**config.mk**
```make
export PLATFORM = ihp-sg13g2
export DESIGN_NAME = gol_step_engine_flat
export DESIGN_NICKNAME = d
export VERILOG_FILES = /design/src/rtl/gol_pkg.sv /design/src/rtl/gol_step_engine_if.sv /design/src/rtl/gol_rule.sv /design/src/rtl/gol_step_engine.sv /design/src/flat_wrapper.sv
export SDC_FILE = /design/constraint.sdc
export NUM_CORES = 1
export LEC_CHECK = 0
export ABC_AREA = 1
export BUFFER_PORTS_ARGS = -buffer_cell sg13g2_buf_2
export CELL_PAD_IN_SITES_DETAIL_PLACEMENT = 1
export CELL_PAD_IN_SITES_GLOBAL_PLACEMENT = 1
export CORE_MARGIN = 20
export CORE_UTILIZATION = 46
export DETAILED_ROUTE_END_ITERATION = 16
export HOLD_SLACK_MARGIN = 0.03
export PLACE_DENSITY_LB_ADDON = 0.1
export SYNTH_ARGS = -nofsm -noshare
export SYNTH_HDL_FRONTEND = slang
export SYNTH_HIERARCHICAL = 1
export SYNTH_SLANG_ARGS = --single-unit
```
**constraint.sdc**
```tcl
create_clock -name clk -period 2.13 [get_ports clk]
set_input_delay 0.1065 -clock clk [delete_from_list [all_inputs] [get_ports clk]]
set_output_delay 0.1065 -clock clk [all_outputs]
set_load 0.02 [all_outputs]
```
**src/rtl/gol_pkg.sv**
```systemverilog
// Shared definitions for the Game-of-Life generation engine.
//   Cell bit layout, rule constants and the engine state encoding.
package gol_pkg;

   // Cell word layout: {age[1:0], next, alive}
   localparam int ALIVE_B = 0;
   localparam int NEXT_B  = 1;
   localparam int AGE_LSB = 2;

   localparam logic [1:0] AGE_MAX = 2'd3;

   // B3/S23
   localparam logic [3:0] BIRTH_N    = 4'd3;
   localparam logic [3:0] SURVIVE_LO = 4'd2;
   localparam logic [3:0] SURVIVE_HI = 4'd3;

   typedef enum logic [2:0] {
      S_IDLE   = 3'd0,
      S_PRIME  = 3'd1,
      S_CELL   = 3'd2,
      S_COMMIT = 3'd3,
      S_FIN    = 3'd4
   } state_e;

endpackage

```
**src/rtl/gol_step_engine_if.sv**
```systemverilog
// Handshake and RAM port-B bundle of the generation engine.
//   start    : request one generation (ignored while busy)
//   busy     : generation in progress
//   done     : one-cycle pulse after busy falls
//   ram_addr : port-B address {y, x}
//   ram_we   : port-B write enable
//   ram_din  : port-B write data
//   ram_dout : port-B read data, one cycle after ram_addr, write-first
// master = engine side, slave = controller/RAM side.
interface gol_step_engine_if #(
   parameter int W_BITS = 8,
   parameter int H_BITS = 8
);
   logic                     start;
   logic                     busy;
   logic                     done;
   logic [W_BITS+H_BITS-1:0] ram_addr;
   logic                     ram_we;
   logic [3:0]               ram_din;
   logic [3:0]               ram_dout;

   modport master (
      input  start, ram_dout,
      output busy, done, ram_addr, ram_we, ram_din
   );

   modport slave (
      output start, ram_dout,
      input  busy, done, ram_addr, ram_we, ram_din
   );
endinterface

```
**src/rtl/gol_rule.sv**
```systemverilog
// Conway B3/S23 rule evaluation, purely combinational.
//   nbr   : the 8 neighbour alive bits (any order)
//   alive : centre cell alive bit
//   next  : centre alive state in the next generation
//   count : number of live neighbours (0..8)
module gol_rule
   import gol_pkg::*;
(
   input  logic [7:0] nbr,
   input  logic       alive,
   output logic       next,
   output logic [3:0] count
);

   always_comb begin
      count = 4'd0;
      for (int i = 0; i < 8; i++) begin
         count = count + {3'b000, nbr[i]};
      end
      next = (count == BIRTH_N) ||
             (alive && ((count == SURVIVE_LO) || (count == SURVIVE_HI)));
   end

endmodule

```
**src/rtl/gol_step_engine.sv**
```systemverilog
// One-generation in-place Game-of-Life update on a toroidal grid held in
// RAM port B. COMPUTE sweeps rows with a 3x3 sliding window and writes the
// next state into bit1 of each cell; COMMIT then promotes bit1 to bit0,
// ages surviving cells and counts the population.
//   clk, rst    : clock, synchronous active-high reset
//   bus         : start/busy/done handshake and RAM port-B signals
//   gen_count   : generations completed (wraps)
//   alive_count : population after the last completed generation
module gol_step_engine
   import gol_pkg::*;
#(
   parameter int W_BITS = 8,
   parameter int H_BITS = 8
) (
   input  logic                     clk,
   input  logic                     rst,
   gol_step_engine_if.master        bus,
   output logic [15:0]              gen_count,
   output logic [W_BITS+H_BITS:0]   alive_count
);

   localparam int A_BITS = W_BITS + H_BITS;
   localparam logic [W_BITS-1:0] X_LAST = '1;
   localparam logic [W_BITS-1:0] X_FIRST = '0;

   function automatic logic [1:0] age_inc(input logic [1:0] age);
      return (age == AGE_MAX) ? AGE_MAX : age + 2'd1;
   endfunction

   // control state
   state_e              state_q, state_d;
   logic [W_BITS-1:0]   x_q, x_d;
   logic [H_BITS-1:0]   y_q, y_d;
   logic [2:0]          sub_q, sub_d;
   logic [A_BITS-1:0]   ca_q, ca_d;
   logic                cph_q, cph_d;
   logic [A_BITS:0]     acc_q, acc_d;
   logic [15:0]         gen_count_q, gen_count_d;
   logic [A_BITS:0]     alive_count_q, alive_count_d;

   // window: index 0 = left, 1 = centre, 2 = right column
   logic [2:0]          win_top_q, win_top_d;
   logic [2:0]          win_mid_q, win_mid_d;
   logic [2:0]          win_bot_q, win_bot_d;
   logic [1:0]          age_c_q, age_c_d;
   logic [1:0]          age_r_q, age_r_d;

   logic [A_BITS-1:0]   addr_c;
   logic                we_c;
   logic [3:0]          din_c;

   logic [W_BITS-1:0]   x_p1;
   logic [H_BITS-1:0]   y_m1, y_p1;
   logic [7:0]          nbr;
   logic                rule_next;
   logic [3:0]          nbr_cnt_unused;
   logic                cm_alive;
   logic [1:0]          cm_age;

   assign x_p1 = x_q + W_BITS'(1);
   assign y_m1 = y_q - H_BITS'(1);
   assign y_p1 = y_q + H_BITS'(1);

   // Bottom-right neighbour is taken straight off ram_dout in CELL cycle 3.
   assign nbr = {win_top_q, win_mid_q[2], win_mid_q[0],
                 win_bot_q[1:0], bus.ram_dout[ALIVE_B]};

   gol_rule u_rule (
      .nbr   (nbr),
      .alive (win_mid_q[1]),
      .next  (rule_next),
      .count (nbr_cnt_unused)
   );

   assign cm_alive = bus.ram_dout[NEXT_B];
   assign cm_age   = (cm_alive && bus.ram_dout[ALIVE_B]) ?
                     age_inc(bus.ram_dout[AGE_LSB +: 2]) : 2'd0;

   always_comb begin
      state_d         = state_q;
      x_d             = x_q;
      y_d             = y_q;
      sub_d           = sub_q;
      ca_d            = ca_q;
      cph_d           = cph_q;
      acc_d           = acc_q;
      gen_count_d     = gen_count_q;
      alive_count_d   = alive_count_q;
      win_top_d       = win_top_q;
      win_mid_d       = win_mid_q;
      win_bot_d       = win_bot_q;
      age_c_d         = age_c_q;
      age_r_d         = age_r_q;
      addr_c          = '0;
      we_c            = 1'b0;
      din_c           = 4'd0;

      case (state_q)
         S_IDLE: begin
            if (bus.start) begin
               state_d = S_PRIME;
               x_d     = '0;
               y_d     = '0;
               sub_d   = 3'd0;
               acc_d   = '0;
            end
         end

         // ---- PRIME: load left/centre columns (x=W-1, x=0) ----
         S_PRIME: begin
            case (sub_q)
               3'd0: addr_c = {y_m1, X_LAST};
               3'd1: addr_c = {y_q,  X_LAST};
               3'd2: addr_c = {y_p1, X_LAST};
               3'd3: addr_c = {y_m1, X_FIRST};
               3'd4: addr_c = {y_q,  X_FIRST};
               3'd5: addr_c = {y_p1, X_FIRST};
               default: addr_c = '0;
            endcase
            // data for the read issued in sub k lands in sub k+1
            case (sub_q)
               3'd1: win_top_d[0] = bus.ram_dout[ALIVE_B];
               3'd2: win_mid_d[0] = bus.ram_dout[ALIVE_B];
               3'd3: win_bot_d[0] = bus.ram_dout[ALIVE_B];
               3'd4: win_top_d[1] = bus.ram_dout[ALIVE_B];
               3'd5: begin
                  win_mid_d[1] = bus.ram_dout[ALIVE_B];
                  age_c_d      = bus.ram_dout[AGE_LSB +: 2];
               end
               3'd6: win_bot_d[1] = bus.ram_dout[ALIVE_B];
               default: ;
            endcase
            sub_d = sub_q + 3'd1;
            if (sub_q == 3'd6) begin
               state_d = S_CELL;
               sub_d   = 3'd0;
               x_d     = '0;
            end
         end

         // ---- CELL: fetch column x+1, evaluate and write (y,x) ----
         S_CELL: begin
            sub_d = sub_q + 3'd1;
            case (sub_q)
               3'd0: addr_c = {y_m1, x_p1};
               3'd1: begin
                  addr_c       = {y_q, x_p1};
                  win_top_d[2] = bus.ram_dout[ALIVE_B];
               end
               3'd2: begin
                  addr_c       = {y_p1, x_p1};
                  win_mid_d[2] = bus.ram_dout[ALIVE_B];
                  age_r_d      = bus.ram_dout[AGE_LSB +: 2];
               end
               default: begin
                  addr_c                 = {y_q, x_q};
                  we_c                   = 1'b1;
                  // only bit1 changes, so bit0 stays generation-N for
                  // the row below and the x=W-1 wrap read of column 0
                  din_c[AGE_LSB +: 2]    = age_c_q;
                  din_c[NEXT_B]          = rule_next;
                  din_c[ALIVE_B]         = win_mid_q[1];
                  win_top_d              = {win_top_q[2], win_top_q[2:1]};
                  win_mid_d              = {win_mid_q[2], win_mid_q[2:1]};
                  win_bot_d              = {bus.ram_dout[ALIVE_B],
                                            bus.ram_dout[ALIVE_B],
                                            win_bot_q[1]};
                  age_c_d                = age_r_q;
                  sub_d                  = 3'd0;
                  x_d                    = x_p1;
                  if (x_q == X_LAST) begin
                     if (y_q == '1) begin
                        state_d = S_COMMIT;
                        ca_d    = '0;
                        cph_d   = 1'b0;
                     end else begin
                        state_d = S_PRIME;
                        y_d     = y_p1;
                     end
                  end
               end
            endcase
         end

         // ---- COMMIT: read cell, write promoted cell ----
         S_COMMIT: begin
            addr_c = ca_q;
            if (!cph_q) begin
               cph_d = 1'b1;
            end else begin
               we_c                = 1'b1;
               din_c[AGE_LSB +: 2] = cm_age;
               din_c[ALIVE_B]      = cm_alive;
               acc_d               = acc_q + (A_BITS + 1)'(cm_alive);
               ca_d                = ca_q + A_BITS'(1);
               cph_d               = 1'b0;
               if (ca_q == '1) begin
                  state_d = S_FIN;
               end
            end
         end

         // ---- FIN: publish results ----
         S_FIN: begin
            state_d       = S_IDLE;
            gen_count_d   = gen_count_q + 16'd1;
            alive_count_d = acc_q;
         end

         default: state_d = S_IDLE;
      endcase
   end

   always_ff @(posedge clk) begin
      if (rst) begin
         state_q       <= S_IDLE;
         x_q           <= '0;
         y_q           <= '0;
         sub_q         <= 3'd0;
         ca_q          <= '0;
         cph_q         <= 1'b0;
         acc_q         <= '0;
         gen_count_q   <= 16'd0;
         alive_count_q <= '0;
      end else begin
         state_q       <= state_d;
         x_q           <= x_d;
         y_q           <= y_d;
         sub_q         <= sub_d;
         ca_q          <= ca_d;
         cph_q         <= cph_d;
         acc_q         <= acc_d;
         gen_count_q   <= gen_count_d;
         alive_count_q <= alive_count_d;
      end
   end

   always_ff @(posedge clk) begin
      win_top_q <= win_top_d;
      win_mid_q <= win_mid_d;
      win_bot_q <= win_bot_d;
      age_c_q   <= age_c_d;
      age_r_q   <= age_r_d;
   end

   assign bus.busy     = (state_q == S_PRIME) || (state_q == S_CELL) ||
                         (state_q == S_COMMIT);
   assign bus.done     = (state_q == S_FIN);
   assign bus.ram_addr = addr_c;
   // a reset arriving mid-write must not corrupt the grid
   assign bus.ram_we   = we_c & ~rst;
   assign bus.ram_din  = din_c;
   assign gen_count    = gen_count_q;
   assign alive_count  = alive_count_q;

endmodule

```
**src/flat_wrapper.sv**
```systemverilog
// flat-port wrapper written by rule: the top's interface ports become plain ports
module gol_step_engine_flat import gol_pkg::*;
#(
   parameter int W_BITS = 8,
   parameter int H_BITS = 8
)
  (clk, rst, gen_count, alive_count, bus_start, bus_ram_dout, bus_busy, bus_done, bus_ram_addr, bus_ram_we, bus_ram_din);
  gol_step_engine_if #(.W_BITS(W_BITS), .H_BITS(H_BITS)) bus_i ();
  input  logic clk;
  input  logic rst;
  output logic [15:0] gen_count;
  output logic [W_BITS+H_BITS:0] alive_count;
  input wire logic [$bits(bus_i.start)-1:0] bus_start;
  input wire logic [$bits(bus_i.ram_dout)-1:0] bus_ram_dout;
  output wire logic [$bits(bus_i.busy)-1:0] bus_busy;
  output wire logic [$bits(bus_i.done)-1:0] bus_done;
  output wire logic [$bits(bus_i.ram_addr)-1:0] bus_ram_addr;
  output wire logic [$bits(bus_i.ram_we)-1:0] bus_ram_we;
  output wire logic [$bits(bus_i.ram_din)-1:0] bus_ram_din;
  assign bus_i.start = bus_start;
  assign bus_i.ram_dout = bus_ram_dout;
  assign bus_busy = bus_i.busy;
  assign bus_done = bus_i.done;
  assign bus_ram_addr = bus_i.ram_addr;
  assign bus_ram_we = bus_i.ram_we;
  assign bus_ram_din = bus_i.ram_din;
  gol_step_engine #(.W_BITS(W_BITS), .H_BITS(H_BITS)) u_core (.clk(clk), .rst(rst), .bus(bus_i), .gen_count(gen_count), .alive_count(alive_count));
endmodule
```
* Word level (Yosys, flattened, before mapping)
Cells that the tools add are included.
** Storage, ports and cells
- Register bits :: 101
- Bits of input ports :: 7
- Output and inout port bits :: 56
- Logic and storage cells :: 156
** Operators by class
- Add/subtract/negate cells :: 15
- Equal/unequal tests :: 29
- Muxes and demuxes :: 62
- Bitwise gates (word level) :: 2
- Reductions and logical operators :: 29
** Operator list (number)
- $pmux 16 s3 :: 2
- $pmux 16 s6 :: 1
- $mux 16 :: 4
- $mux 8 :: 6
- $mux 17 :: 2
- $pmux 17 s2 :: 1
- $add 16x1->16 const B :: 2
- $pmux 16 s2 :: 1
- $mux 3 :: 9
- $pmux 8 s3 :: 1
- $reduce_and 3->1 :: 7
- $pmux 2 s2 :: 5
- $mux 2 :: 9
- $add 17x1->17 :: 1
- $add 4x1->4 :: 4
- $add 8x1->8 const B :: 2
- $eq 16x16->1 const B :: 1
- $eq 8x8->1 const B :: 2
- $ne 2x2->1 const B :: 8
- $pmux 8 s2 :: 1
- $mux 1 :: 14
- $eq 3x2->1 const B :: 4
- $eq 3x3->1 const B :: 4
- $pmux 3 s4 :: 1
- other kinds (25) :: 45

* Longest topological paths before layout
Gate-level depths: netlist of the first run.
- Depth after elaboration :: 13
- Depth in mapped cells :: 15
- Depth with buffers taken out :: 15

* Hierarchy
The synthesis of the first run kept the hierarchy.
** Modules (own cells, without submodules)
- gol_step_engine :: times used 1, cells each 711, area each 10107.5 µm², seq. area each 4947.9 µm²
- gol_rule :: times used 1, cells each 49, area each 439.1 µm², seq. area each 0.0 µm²

* Worst setup path after synthesis of the first run
OpenSTA, ideal clock, no wires.
- Path type :: register to register
- Start point :: register u_core.x_q[0]
- End point :: register u_core.ca_q[3]
- Library setup time :: 0.125 ns
- Data arrival time :: 1.362 ns
- Required time :: 2.005 ns
- Path slack :: 0.642 ns
- Cell stages (with the launch flop) :: 14
- Buffers on the path :: 1
- Period minus slack after synthesis :: 1.488 ns
- Path through :: dfrbpq_1 > buf_8 > nand3_1 > nor2_2 > nand3_1 > nor2b_2 > a21oi_2 > nor4_2 > nand2_2 > nor2_2 > nand2_2 > nor2_2 > nor2_1 > nor3_2
** Between the ends
- Cells in the longest elaborated chain, start to end :: 3
** Ends and longest elaborated chain
- from (decl) :: line gol_step_engine.sv:32 : logic [W_BITS-1:0] x_q, x_d;
- from (signal assigned) :: line gol_step_engine.sv:217 : x_q <= '0;
- from (signal assigned) :: line gol_step_engine.sv:227 : x_q <= x_d;
- $eq 8x8->1 :: line gol_step_engine.sv:171 : if (x_q == X_LAST) begin
- $ne 2x1->1 (no source line)
- $reduce_and 5->1 (no source line)
- to (signal assigned) :: line gol_step_engine.sv:220 : ca_q <= '0;
- to (signal assigned) :: line gol_step_engine.sv:230 : ca_q <= ca_d;
- to (decl) :: line gol_step_engine.sv:35 : logic [A_BITS-1:0] ca_q, ca_d;
Every way passes these cells.
A chain may end at the register's enable or synchronous reset.

* Worst setup path in the final report of the first run
- Start point :: register u_core.state_q[0]
- End point :: output bus_ram_addr[10]
** Between the ends
- Cells in the longest elaborated chain, start to end :: 2
- Elaborated cells between the ends (all ways) :: 4
- Classes of those cells :: eq/ne (3); mux (1)
** Ends and longest elaborated chain
- from (decl) :: line gol_step_engine.sv:31 : state_e state_q, state_d;
- from (signal assigned) :: line gol_step_engine.sv:226 : state_q <= state_d;
- $eq 3x2->1 or $eq 3x1->1 (tied branches) :: line gol_step_engine.sv:98 : case (state_q)
- $pmux 16 s3 * :: line gol_step_engine.sv:98
- to (decl) :: line flat_wrapper.sv:17 : output wire logic [$bits(bus_i.ram_addr)-1:0] bus_ram_addr;
Mark *: on every way between the ends. The rest lies on a longest branch, timed or not.

==> flow_summary_export.csv, run 1 <==
group,metric,value,unit
global_route,grt-ovfl-total,0,
floorplan,fp.dieW,191,um
layout,area_delta_synth_final,20.8,%
yosys,syn_area_per_cell,13.9,um2
placed_design,gp_congestion,0.508,
layout,fin_util,57.2,%
clocking,cts_sinks,101,
floorplan,initial_core_util,47.4,%
floorplan,rows,39,
floorplan,num_tap_cells,0,
worst_setup_path,crit_path_max_incr_delay,290,ps
worst_setup_path,path_class,"reg2out",
yosys,syn-cell-area,10500,um2
placed_design,place_area,11800,um2
route,ant_nets,0,
floorplan,core,22200,um2
sta,whs,58.0,ps
sta,setup_ws,196,ps
sta,fin_skew,3.43,ps
pwr,power.internal,4.53,mW
clocking,cts_tree,"built",
sta,min_period,1930,ps
worst_setup_path,crit_path_end_kind,"output pin",
yosys,netlist_instances,757,
floorplan,die_area,36600,um2
clocking,cts_buffers,17,
status,outcome,"finished, violations left",
placed_design,portBuffers,62,
run,drv_cap,0,
pwr,p_per_area,501,nW/um2
placed_design,dp_cells,924,
route,drt-metal2-wl,13200,um
route,dr.pass1.iters,4,
route,wire_per_inst,23.8,um
pwr,combPwrFrac,26.7,%
worst_setup_path,worstPathArrival,1830,ps
sta,finalHoldViolations,0,
global_route,antenna_found_initial,0,
floorplan,die_y,191,um
worst_setup_path,cp_slowest_cell,"nand4_1",
worst_setup_path,r2r-end,"u_core/ca_q[14]$_SDFFE_PP0P_",
worst_setup_path,start_kind,"register",
global_route,grt_max_degree,17,
route,wl_metal4,950,um
route,drt_iter0_markers,335,
route,wl,22900,um
pwr,power_frac_clock,27.0,%
worst_setup_path,r2r_cells,14,
route,avgViaCountPerCell,5.77,
sta,rsz0062_at_grt,"no",
layout,antenna_cells,0,
min_path,hp-class,"in2reg",
route,vias,5537,
global_route,grtUsageTotal,8.54,%
sta,period_share,90.8,%
sta,worst_pin_slew,296,ps
yosys,ys_warn_count,5,
status,violations,"max-fanout violations",
layout,postLayoutCellArea,12700,um2
placed_design,place_hpwl,18000,um
sta,setup_viol,0,
clocking,root_buffer,"buf_8",
min_path,hold_end,"u_core/age_r_q[0]$_DFFE_PP_",
min_path,hp-start,"bus_ram_dout[2]",
route,drc,0,
pwr,switching_share,28.7,%
pwr,switchingPower,1.83,mW
pwr,ir_drop,22.9,mV
global_route,grt_pass1_vias,5700,
clocking,clk_pin_slew_worst_paths,30,ps
min_path,holdPathStages,3,
placed_design,dpl_worst_slack,230,ps
worst_setup_path,rr_startpoint,"u_core/x_q[0]$_SDFFE_PP0P_",
sta,relSlewSlack,88.2,%
worst_setup_path,required,2020,ps
floorplan,io_pins,63,
route,wl_metal3,8740,um
worst_setup_path,crit_chain,"inv_1 > nor3_2 > nand4_1 > a21oi_2 > buf_1 > a21oi_1 > o21ai_1 > buf_2",
pwr,total_power,6.36,mW
clocking,htreeDepth,4,
sta,slew_violations,0,
sta,max_clock_freq,517,MHz
sta,fin_tns_setup,0,ps
worst_setup_path,crit_fanout,8,
layout,stdcell_count,959,
layout,nNetsFinal,957,
clocking,clk_latency,300,ps
sta,drv_fanout,1,
global_route,grt_pass1_wl,36400,um
worst_setup_path,r2r_slack,200,ps
worst_setup_path,crit_start,"u_core/state_q[0]$_SDFFE_PP0P_",
clocking,cts_max_path_buffers,2,
layout,drive_above_1_share,13.6,%
pwr,p_seq_share,46.4,%
pwr,leakagePower,551,nW
## flip-flops by register name (all words and copies together) (netlist names), 3 cells and up
name and count:
u_core/y_q 8, u_core/ca_q 16, u_core/win_top_q 3, u_core/acc_q 17, u_core/win_mid_q 3, u_core/alive_count 17
u_core/gen_count 16, u_core/state_q 3, u_core/sub_q 3, u_core/x_q 8
## routing by layer
metal	vias up	global-route usage, %	part of all wire (%)
Metal1	2859	-	-
Metal2	2534	23.5	58
Metal3	142	11.7	38
Metal4	2	0.468	4.2
Metal5	-	0	0.074
## cell usage in the layout (no fill, tap or decap), types with 6 or more instances in the layout
cell,n
a21oi_1,62
a221oi_1,11
a22oi_1,13
buf_1,35
buf_16,16
buf_2,64
dfrbpq_1,101
inv_1,115
nand2_1,88
nand2_2,11
nand3_1,26
nand4_1,9
nor2_1,107
nor2_2,10
nor2b_1,8
nor2b_2,8
nor3_1,56
o21ai_1,64
tiehi,101
xnor2_1,11
xor2_1,6
## power by group through the flow
stage	Clock (mW)	Combinational (mW)	Sequential (mW)
floorplan	0	1.21	2.92
global placement	0	1.58	2.96
detailed placement	0	1.66	2.97
CTS	1.75	1.68	2.95
global route	1.82	1.90	2.97
finish	1.72	1.70	2.95
## worst max-delay path, delay by kind of cell, from the launching register on
kind | cells | cell delay (ps)
simple gates | 2 | 510
flops | 1 | 200
compound gates | 3 | 440
buf+inv | 3 | 390
## worst max-delay path by stage
stage,endpoint,cells past startpoint,slack (ps)
4_1_cts,bus_ram_addr[10],9,60
2_1_floorplan,u_core/ca_q[3]$_SDFFE_PP0P_,13,640
6_report,bus_ram_addr[10],8,200
3_3_place_gp,bus_ram_addr[10],8,280
5_1_grt,u_core/ca_q[14]$_SDFFE_PP0P_,14,20
3_5_place_dp,bus_ram_addr[10],7,230
## cell type report
type	count	area, um2
fillers	1604	9510
repair buffers	102	891
multi-input cells	516	4700
clock inverters	11	59.9
tie cells	101	733
clock buffers	17	749
flip-flops and latches	101	4950
inverters	111	631
## what timing repair did
| action | in CTS | in global routing |
|---|---|---|
| endpoints found under the setup margin | 1 | 6 |
| hold buffers | 2 | 0 |
| setup buffers | 0 | 5 |
| pin swaps | 0 | 1 |
| resized for setup | 1 | 1 |
| hold endpoints to repair | 2 | 0 |
Power figures use the tool's default switching activity.
==> run 2: changes to the inputs <==
--- a/config.mk
+++ b/config.mk
@@ -10,9 +10,10 @@
 export CELL_PAD_IN_SITES_DETAIL_PLACEMENT = 1
 export CELL_PAD_IN_SITES_GLOBAL_PLACEMENT = 1
 export CORE_MARGIN = 20
-export CORE_UTILIZATION = 46
+export CORE_UTILIZATION = 50
 export DETAILED_ROUTE_END_ITERATION = 16
 export HOLD_SLACK_MARGIN = 0.03
+export MAX_ROUTING_LAYER = Metal4
 export PLACE_DENSITY_LB_ADDON = 0.1
 export SYNTH_ARGS = -nofsm -noshare
 export SYNTH_HDL_FRONTEND = slang
==> constraint.sdc (replaced) <==
create_clock -name clk -period 2.5 [get_ports clk]
set_input_delay 0.125 -clock clk [delete_from_list [all_inputs] [get_ports clk]]
set_output_delay 0.125 -clock clk [all_outputs]
set_load 0.02 [all_outputs]
==> run 2 against run 1 <==
Compared with the run above: the flow still finishes with violations (max-fanout violations); highest routed layer is now Metal4; hold slack better by 4.4 ps; register-to-register slack better by 370 ps; via count about the same; non-clock buffer count fell by 6; die area shrank 6.4%; combinational power down 16%; critical endpoint unchanged; first-iteration DRC count decreased by 15%; clock skew about the same; flip-flop and latch count unchanged; global-route usage up 4.0 points.
==> flow_summary_export.csv, run 2 (synthesized netlist as in run 1, its figures left out) <==
group,metric,value,unit
worst_setup_path,cp_slowest_cell,"nor3_1",
clocking,cts_sinks,101,
global_route,grt_pass1_wl,36100,um
sta,min_period,2160,ps
status,violations,"max-fanout violations",
layout,drive_above_1_share,13.1,%
status,outcome,"finished, violations left",
floorplan,die_y,185,um
sta,setup_viol,0,
global_route,grt_max_degree,17,
sta,fin_skew,3.91,ps
sta,period_share,86.2,%
floorplan,initial_core_util,52.1,%
layout,final_common_cell,"inv_1",
run,drv_cap,0,
sta,worst_pin_slew,411,ps
placed_design,dp_cells,925,
sta,rsz0062_at_grt,"no",
floorplan,rows,37,
clocking,clk_latency,300,ps
worst_setup_path,crit_chain,"inv_1 > nor3_1 > buf_1 > nand4_1 > a21oi_1 > buf_1 > a21oi_1 > o21ai_1 > buf_2",
placed_design,place_hpwl,17900,um
pwr,ir_drop,7.67,mV
placed_design,gp_congestion,0.623,
worst_setup_path,crit_fanout,8,
global_route,grt_pass1_vias,5578,
sta,fin_tns_setup,0,ps
sta,finalHoldViolations,0,
sta,max_clock_freq,464,MHz
route,drt_iter0_markers,284,
layout,nNetsFinal,951,
clocking,cts_buffers,17,
placed_design,portBuffers,62,
worst_setup_path,crit_start,"u_core/state_q[0]$_SDFFE_PP0P_",
clocking,cts_hold_buf,0,
global_route,grt-ovfl-total,0,
layout,area_delta_synth_final,19.9,%
layout,final_cell_mix,"115 x inv_1, 107 x nor2_1, 101 x dfrbpq_1, 101 x tiehi, 88 x nand2_1",
worst_setup_path,path_class,"reg2out",
pwr,switching_share,28.7,%
pwr,power.internal,3.85,mW
route,drt-metal2-wl,13300,um
clocking,post_cts_resized,0,
pwr,leakagePower,429,nW
floorplan,die_area,34300,um2
layout,stdcell_count,953,
floorplan,io_pins,63,
global_route,grtUsageTotal,12.5,%
worst_setup_path,crit_path_max_incr_delay,270,ps
min_path,holdPathStages,3,
pwr,p_seq_share,46.6,%
worst_setup_path,r2r_cells,13,
min_path,hp-class,"in2reg",
floorplan,core,20200,um2
sta,slew_violations,0,
layout,nFillCells,1447,
sta,relSlewSlack,83.6,%
route,dr.pass1.iters,4,
clocking,root_buffer,"buf_8",
route,drc,0,
route,wl_metal4,736,um
global_route,antenna_found_initial,0,
pwr,power_frac_clock,27.1,%
route,wl,22700,um
min_path,hp-start,"bus_ram_dout[1]",
clocking,cts_setup_buffers,0,
layout,antenna_cells,0,
route,wl_metal3,8650,um
clocking,cts_max_path_buffers,2,
pwr,p_per_area,428,nW/um2
pwr,combPwrFrac,26.3,%
clocking,clk_pin_slew_worst_paths,30,ps
worst_setup_path,crit_path_end_kind,"output pin",
clocking,cts_tree,"built",
route,avgViaCountPerCell,5.81,
floorplan,num_tap_cells,0,
worst_setup_path,worstPathArrival,2030,ps
route,vias,5538,
worst_setup_path,required,2380,ps
clocking,htreeDepth,4,
worst_setup_path,start_kind,"register",
pwr,switchingPower,1.55,mW
sta,drv_fanout,1,
worst_setup_path,rr_startpoint,"u_core/x_q[0]$_SDFFE_PP0P_",
floorplan,fp.dieW,185,um
route,ant_nets,0,
route,wire_per_inst,23.8,um
[run 2: through the flow]
| stage | power (mW) | hold slack, ps | utilization, % | cell area, um2 | worst slack (ps) |
|---|---|---|---|---|---|
| after floorplan | 3.52 | 249 | - | 11200 | 1010 |
| after global placement | 3.87 | 282 | 58.4 | 11800 | 750 |
| after detailed placement | 3.94 | 291 | 58.4 | 11800 | 625 |
| after CTS | 5.42 | 47.9 | 62.4 | 12600 | 334 |
| after global routing | 5.66 | 48.3 | 62.4 | 12600 | 148 |
| final | 5.39 | 62.4 | 62.4 | 12600 | 344 |
[run 2: cell type report]
cell class	instances	area [um2]	share of cell area [%]
clock buffers	17	749	5.94
clock inverters	11	59.9	0.475
inverters	111	631	5.01
multi-input cells	516	4680	37.1
flip-flops and latches	101	4950	39.2
tie cells	101	733	5.81
repair buffers	96	809	6.41
[run 2: worst max-delay path: cells and delay by family (launching register included)]
family	cells	cell delay (ps)
buf+inv	4	640
simple gates	2	470
compound gates	3	420
flops	1	200
[run 2: final timing paths]
path | endpoint | slack (ps)
worst max-delay path | bus_ram_addr[10] | 340
worst min-delay path | u_core/acc_q[0]$_SDFFE_PP0P_ | 60
worst max register to register | u_core/ca_q[4]$_SDFFE_PP0P_ | 570
worst min register to register | u_core/age_r_q[0]$_DFFE_PP_ | 300
[run 2: layer usage]
metal	part of all wire, %	up-vias	GRT usage (%)
Metal5	0	-	-
Metal4	3.2	0	0.238
Metal3	38	121	12.1
Metal2	59	2568	25.3
Metal1	-	2849	-
[run 2: power by group through the flow]
stage | clock network [mW] | logic [mW] | registers [mW]
after detailed placement | 0 | 1.41 | 2.53
after global placement | 0 | 1.35 | 2.52
after floorplan | 0 | 1.03 | 2.49
after CTS | 1.49 | 1.42 | 2.51
final | 1.46 | 1.42 | 2.51
after global routing | 1.55 | 1.58 | 2.53
==> run 3: changes to the inputs <==
--- a/config.mk
+++ b/config.mk
@@ -8,9 +8,9 @@
 export ABC_AREA = 1
 export BUFFER_PORTS_ARGS = -buffer_cell sg13g2_buf_2
 export CELL_PAD_IN_SITES_DETAIL_PLACEMENT = 1
-export CELL_PAD_IN_SITES_GLOBAL_PLACEMENT = 1
+export CELL_PAD_IN_SITES_GLOBAL_PLACEMENT = 2
 export CORE_MARGIN = 20
-export CORE_UTILIZATION = 50
+export CORE_UTILIZATION = 41
 export DETAILED_ROUTE_END_ITERATION = 16
 export HOLD_SLACK_MARGIN = 0.03
 export MAX_ROUTING_LAYER = Metal4
==> run 3 against run 2 <==
Compared with the run above: the run still ends with max-fanout violations unresolved; cell count is 0.10% lower; global-route usage is 2.0 points lower; non-clock buffer count is 1 lower; clock skew hardly changed; via count shrank 4.2%; sequential power is essentially flat; wire length decreased by 3.2%; die area is 17% higher; largest cell class unchanged.
==> flow_summary_export.csv, run 3 (synthesized netlist as in run 1, its figures left out) <==
group,metric,value,unit
min_path,hp-start,"bus_ram_dout[3]",
clocking,cts_tree,"built",
clocking,clk_pin_slew_worst_paths,30,ps
worst_setup_path,path_class,"reg2out",
route,wire_per_inst,23.0,um
sta,whs,43.9,ps
global_route,grt_pass1_vias,5697,
sta,worst_pin_slew,420,ps
floorplan,initial_core_util,42.5,%
layout,antenna_cells,0,
worst_setup_path,worstPathArrival,2020,ps
status,outcome,"finished, violations left",
layout,postLayoutCellArea,12600,um2
layout,area_delta_synth_final,19.9,%
route,vias,5304,
sta,max_clock_freq,467,MHz
global_route,grtUsageTotal,10.5,%
placed_design,gp_congestion,0.618,
layout,drive_above_1_share,13.2,%
min_path,holdPathStages,3,
route,avgViaCountPerCell,5.57,
worst_setup_path,crit_fanout,7,
worst_setup_path,r2r-end,"u_core/ca_q[15]$_SDFFE_PP0P_",
placed_design,portBuffers,62,
sta,drv_fanout,1,
layout,final_cell_mix,"115 x inv_1, 107 x nor2_1, 101 x dfrbpq_1, 101 x tiehi, 88 x nand2_1",
worst_setup_path,rr_startpoint,"u_core/x_q[0]$_SDFFE_PP0P_",
clocking,cts_max_path_buffers,2,
pwr,leakagePower,720,nW
floorplan,io_pins,63,
floorplan,die_area,40100,um2
status,violations,"max-fanout violations",
clocking,cts_sinks,101,
sta,fin_skew,3.53,ps
route,drc,0,
clocking,root_buffer,"buf_8",
global_route,grt_max_degree,17,
route,drt-metal2-wl,12600,um
pwr,p_per_area,426,nW/um2
sta,rsz0062_at_grt,"no",
pwr,ir_drop,8.80,mV
worst_setup_path,required,2380,ps
route,wl_metal4,468,um
worst_setup_path,crit_path_end_kind,"output pin",
clocking,htreeDepth,4,
floorplan,fp.dieW,200,um
clocking,cts_buffers,17,
sta,slew_violations,0,
global_route,grt-ovfl-total,0,
floorplan,core,24800,um2
worst_setup_path,start_kind,"register",
sta,fin_tns_setup,0,ps
placed_design,dpl_worst_slack,601,ps
global_route,grt_pass1_wl,35400,um
worst_setup_path,r2r_cells,13,
worst_setup_path,r2r_slack,590,ps
route,wl_metal3,8860,um
floorplan,rows,41,
layout,fin_util,50.9,%
global_route,antenna_found_initial,0,
route,dr.max_layer_used,"Metal4",
floorplan,die_y,200,um
sta,period_share,85.7,%
sta,min_period,2140,ps
route,dr.pass1.iters,4,
placed_design,place_area,11800,um2
sta,finalHoldViolations,0,
sta,relSlewSlack,83.2,%
run,drv_cap,0,
route,ant_nets,0,
floorplan,num_tap_cells,0,
route,drt_iter0_markers,251,
min_path,hp-class,"in2reg",
placed_design,place_hpwl,17800,um
clocking,clk_latency,300,ps
sta,setup_viol,0,
layout,nNetsFinal,950,
sta,setup_ws,357,ps
layout,final_common_cell,"inv_1",
route,wl,21900,um
min_path,hold_end,"u_core/age_r_q[1]$_DFFE_PP_",
-- run 3: cell type report --
class | count | area (um2)
fill | 1789 | 12200
clock inverter | 11 | 59.9
tie | 101 | 733
inverter | 111 | 631
timing repair buffer | 95 | 813
sequential | 101 | 4950
clock buffer | 17 | 749
multi-input combinational | 516 | 4680
-- run 3: where the power goes --
group          switching [mW]  internal (mW)
clock                   0.490          0.971
combinational           0.927          0.481
sequential              0.114           2.40
total                    1.53           3.85
-- run 3: layer usage --
metal   vias up  GRT usage, %
Metal1     2847             -
Metal2     2394          19.9
Metal3       63          11.2
Metal4        0         0.324
Metal5        -             -
-- run 3: worst max-delay path: stages (launching register included) --
cell      delay, ps
dfrbpq_1        240
nor3_1          290
buf_1           200
nand4_1         200
a21oi_1         190
buf_1           210
a21oi_1         110
o21ai_1         130
buf_2           130
-- run 3: timing repair --
action                                 in CTS  in global routing
setup buffers                               0                  0
endpoints found under the hold margin       3                  0
hold buffers                                1                  0
gates resized for setup                     0                  0
-- run 3: worst max-delay path by stage --
| stage | from | to | depth (start not counted) |
|---|---|---|---|
| CTS | u_core/state_q[0]$_SDFFE_PP0P_ | bus_ram_addr[14] | 9 |
| global placement | u_core/state_q[0]$_SDFFE_PP0P_ | bus_ram_addr[14] | 9 |
| detailed placement | u_core/x_q[0]$_SDFFE_PP0P_ | u_core/ca_q[14]$_SDFFE_PP0P_ | 14 |
| floorplan | u_core/x_q[0]$_SDFFE_PP0P_ | u_core/ca_q[3]$_SDFFE_PP0P_ | 13 |
| global route | u_core/state_q[0]$_SDFFE_PP0P_ | bus_ram_addr[14] | 9 |
| finish | u_core/state_q[2]$_SDFFE_PP0P_ | bus_ram_addr[14] | 8 |
-- run 3: through the flow --
step                      std cells  total power, mW
after global routing            952             5.67
after floorplan                 857             3.52
after detailed placement        923             3.95
after CTS                       952             5.43
final                           952             5.38
after global placement          923             3.89
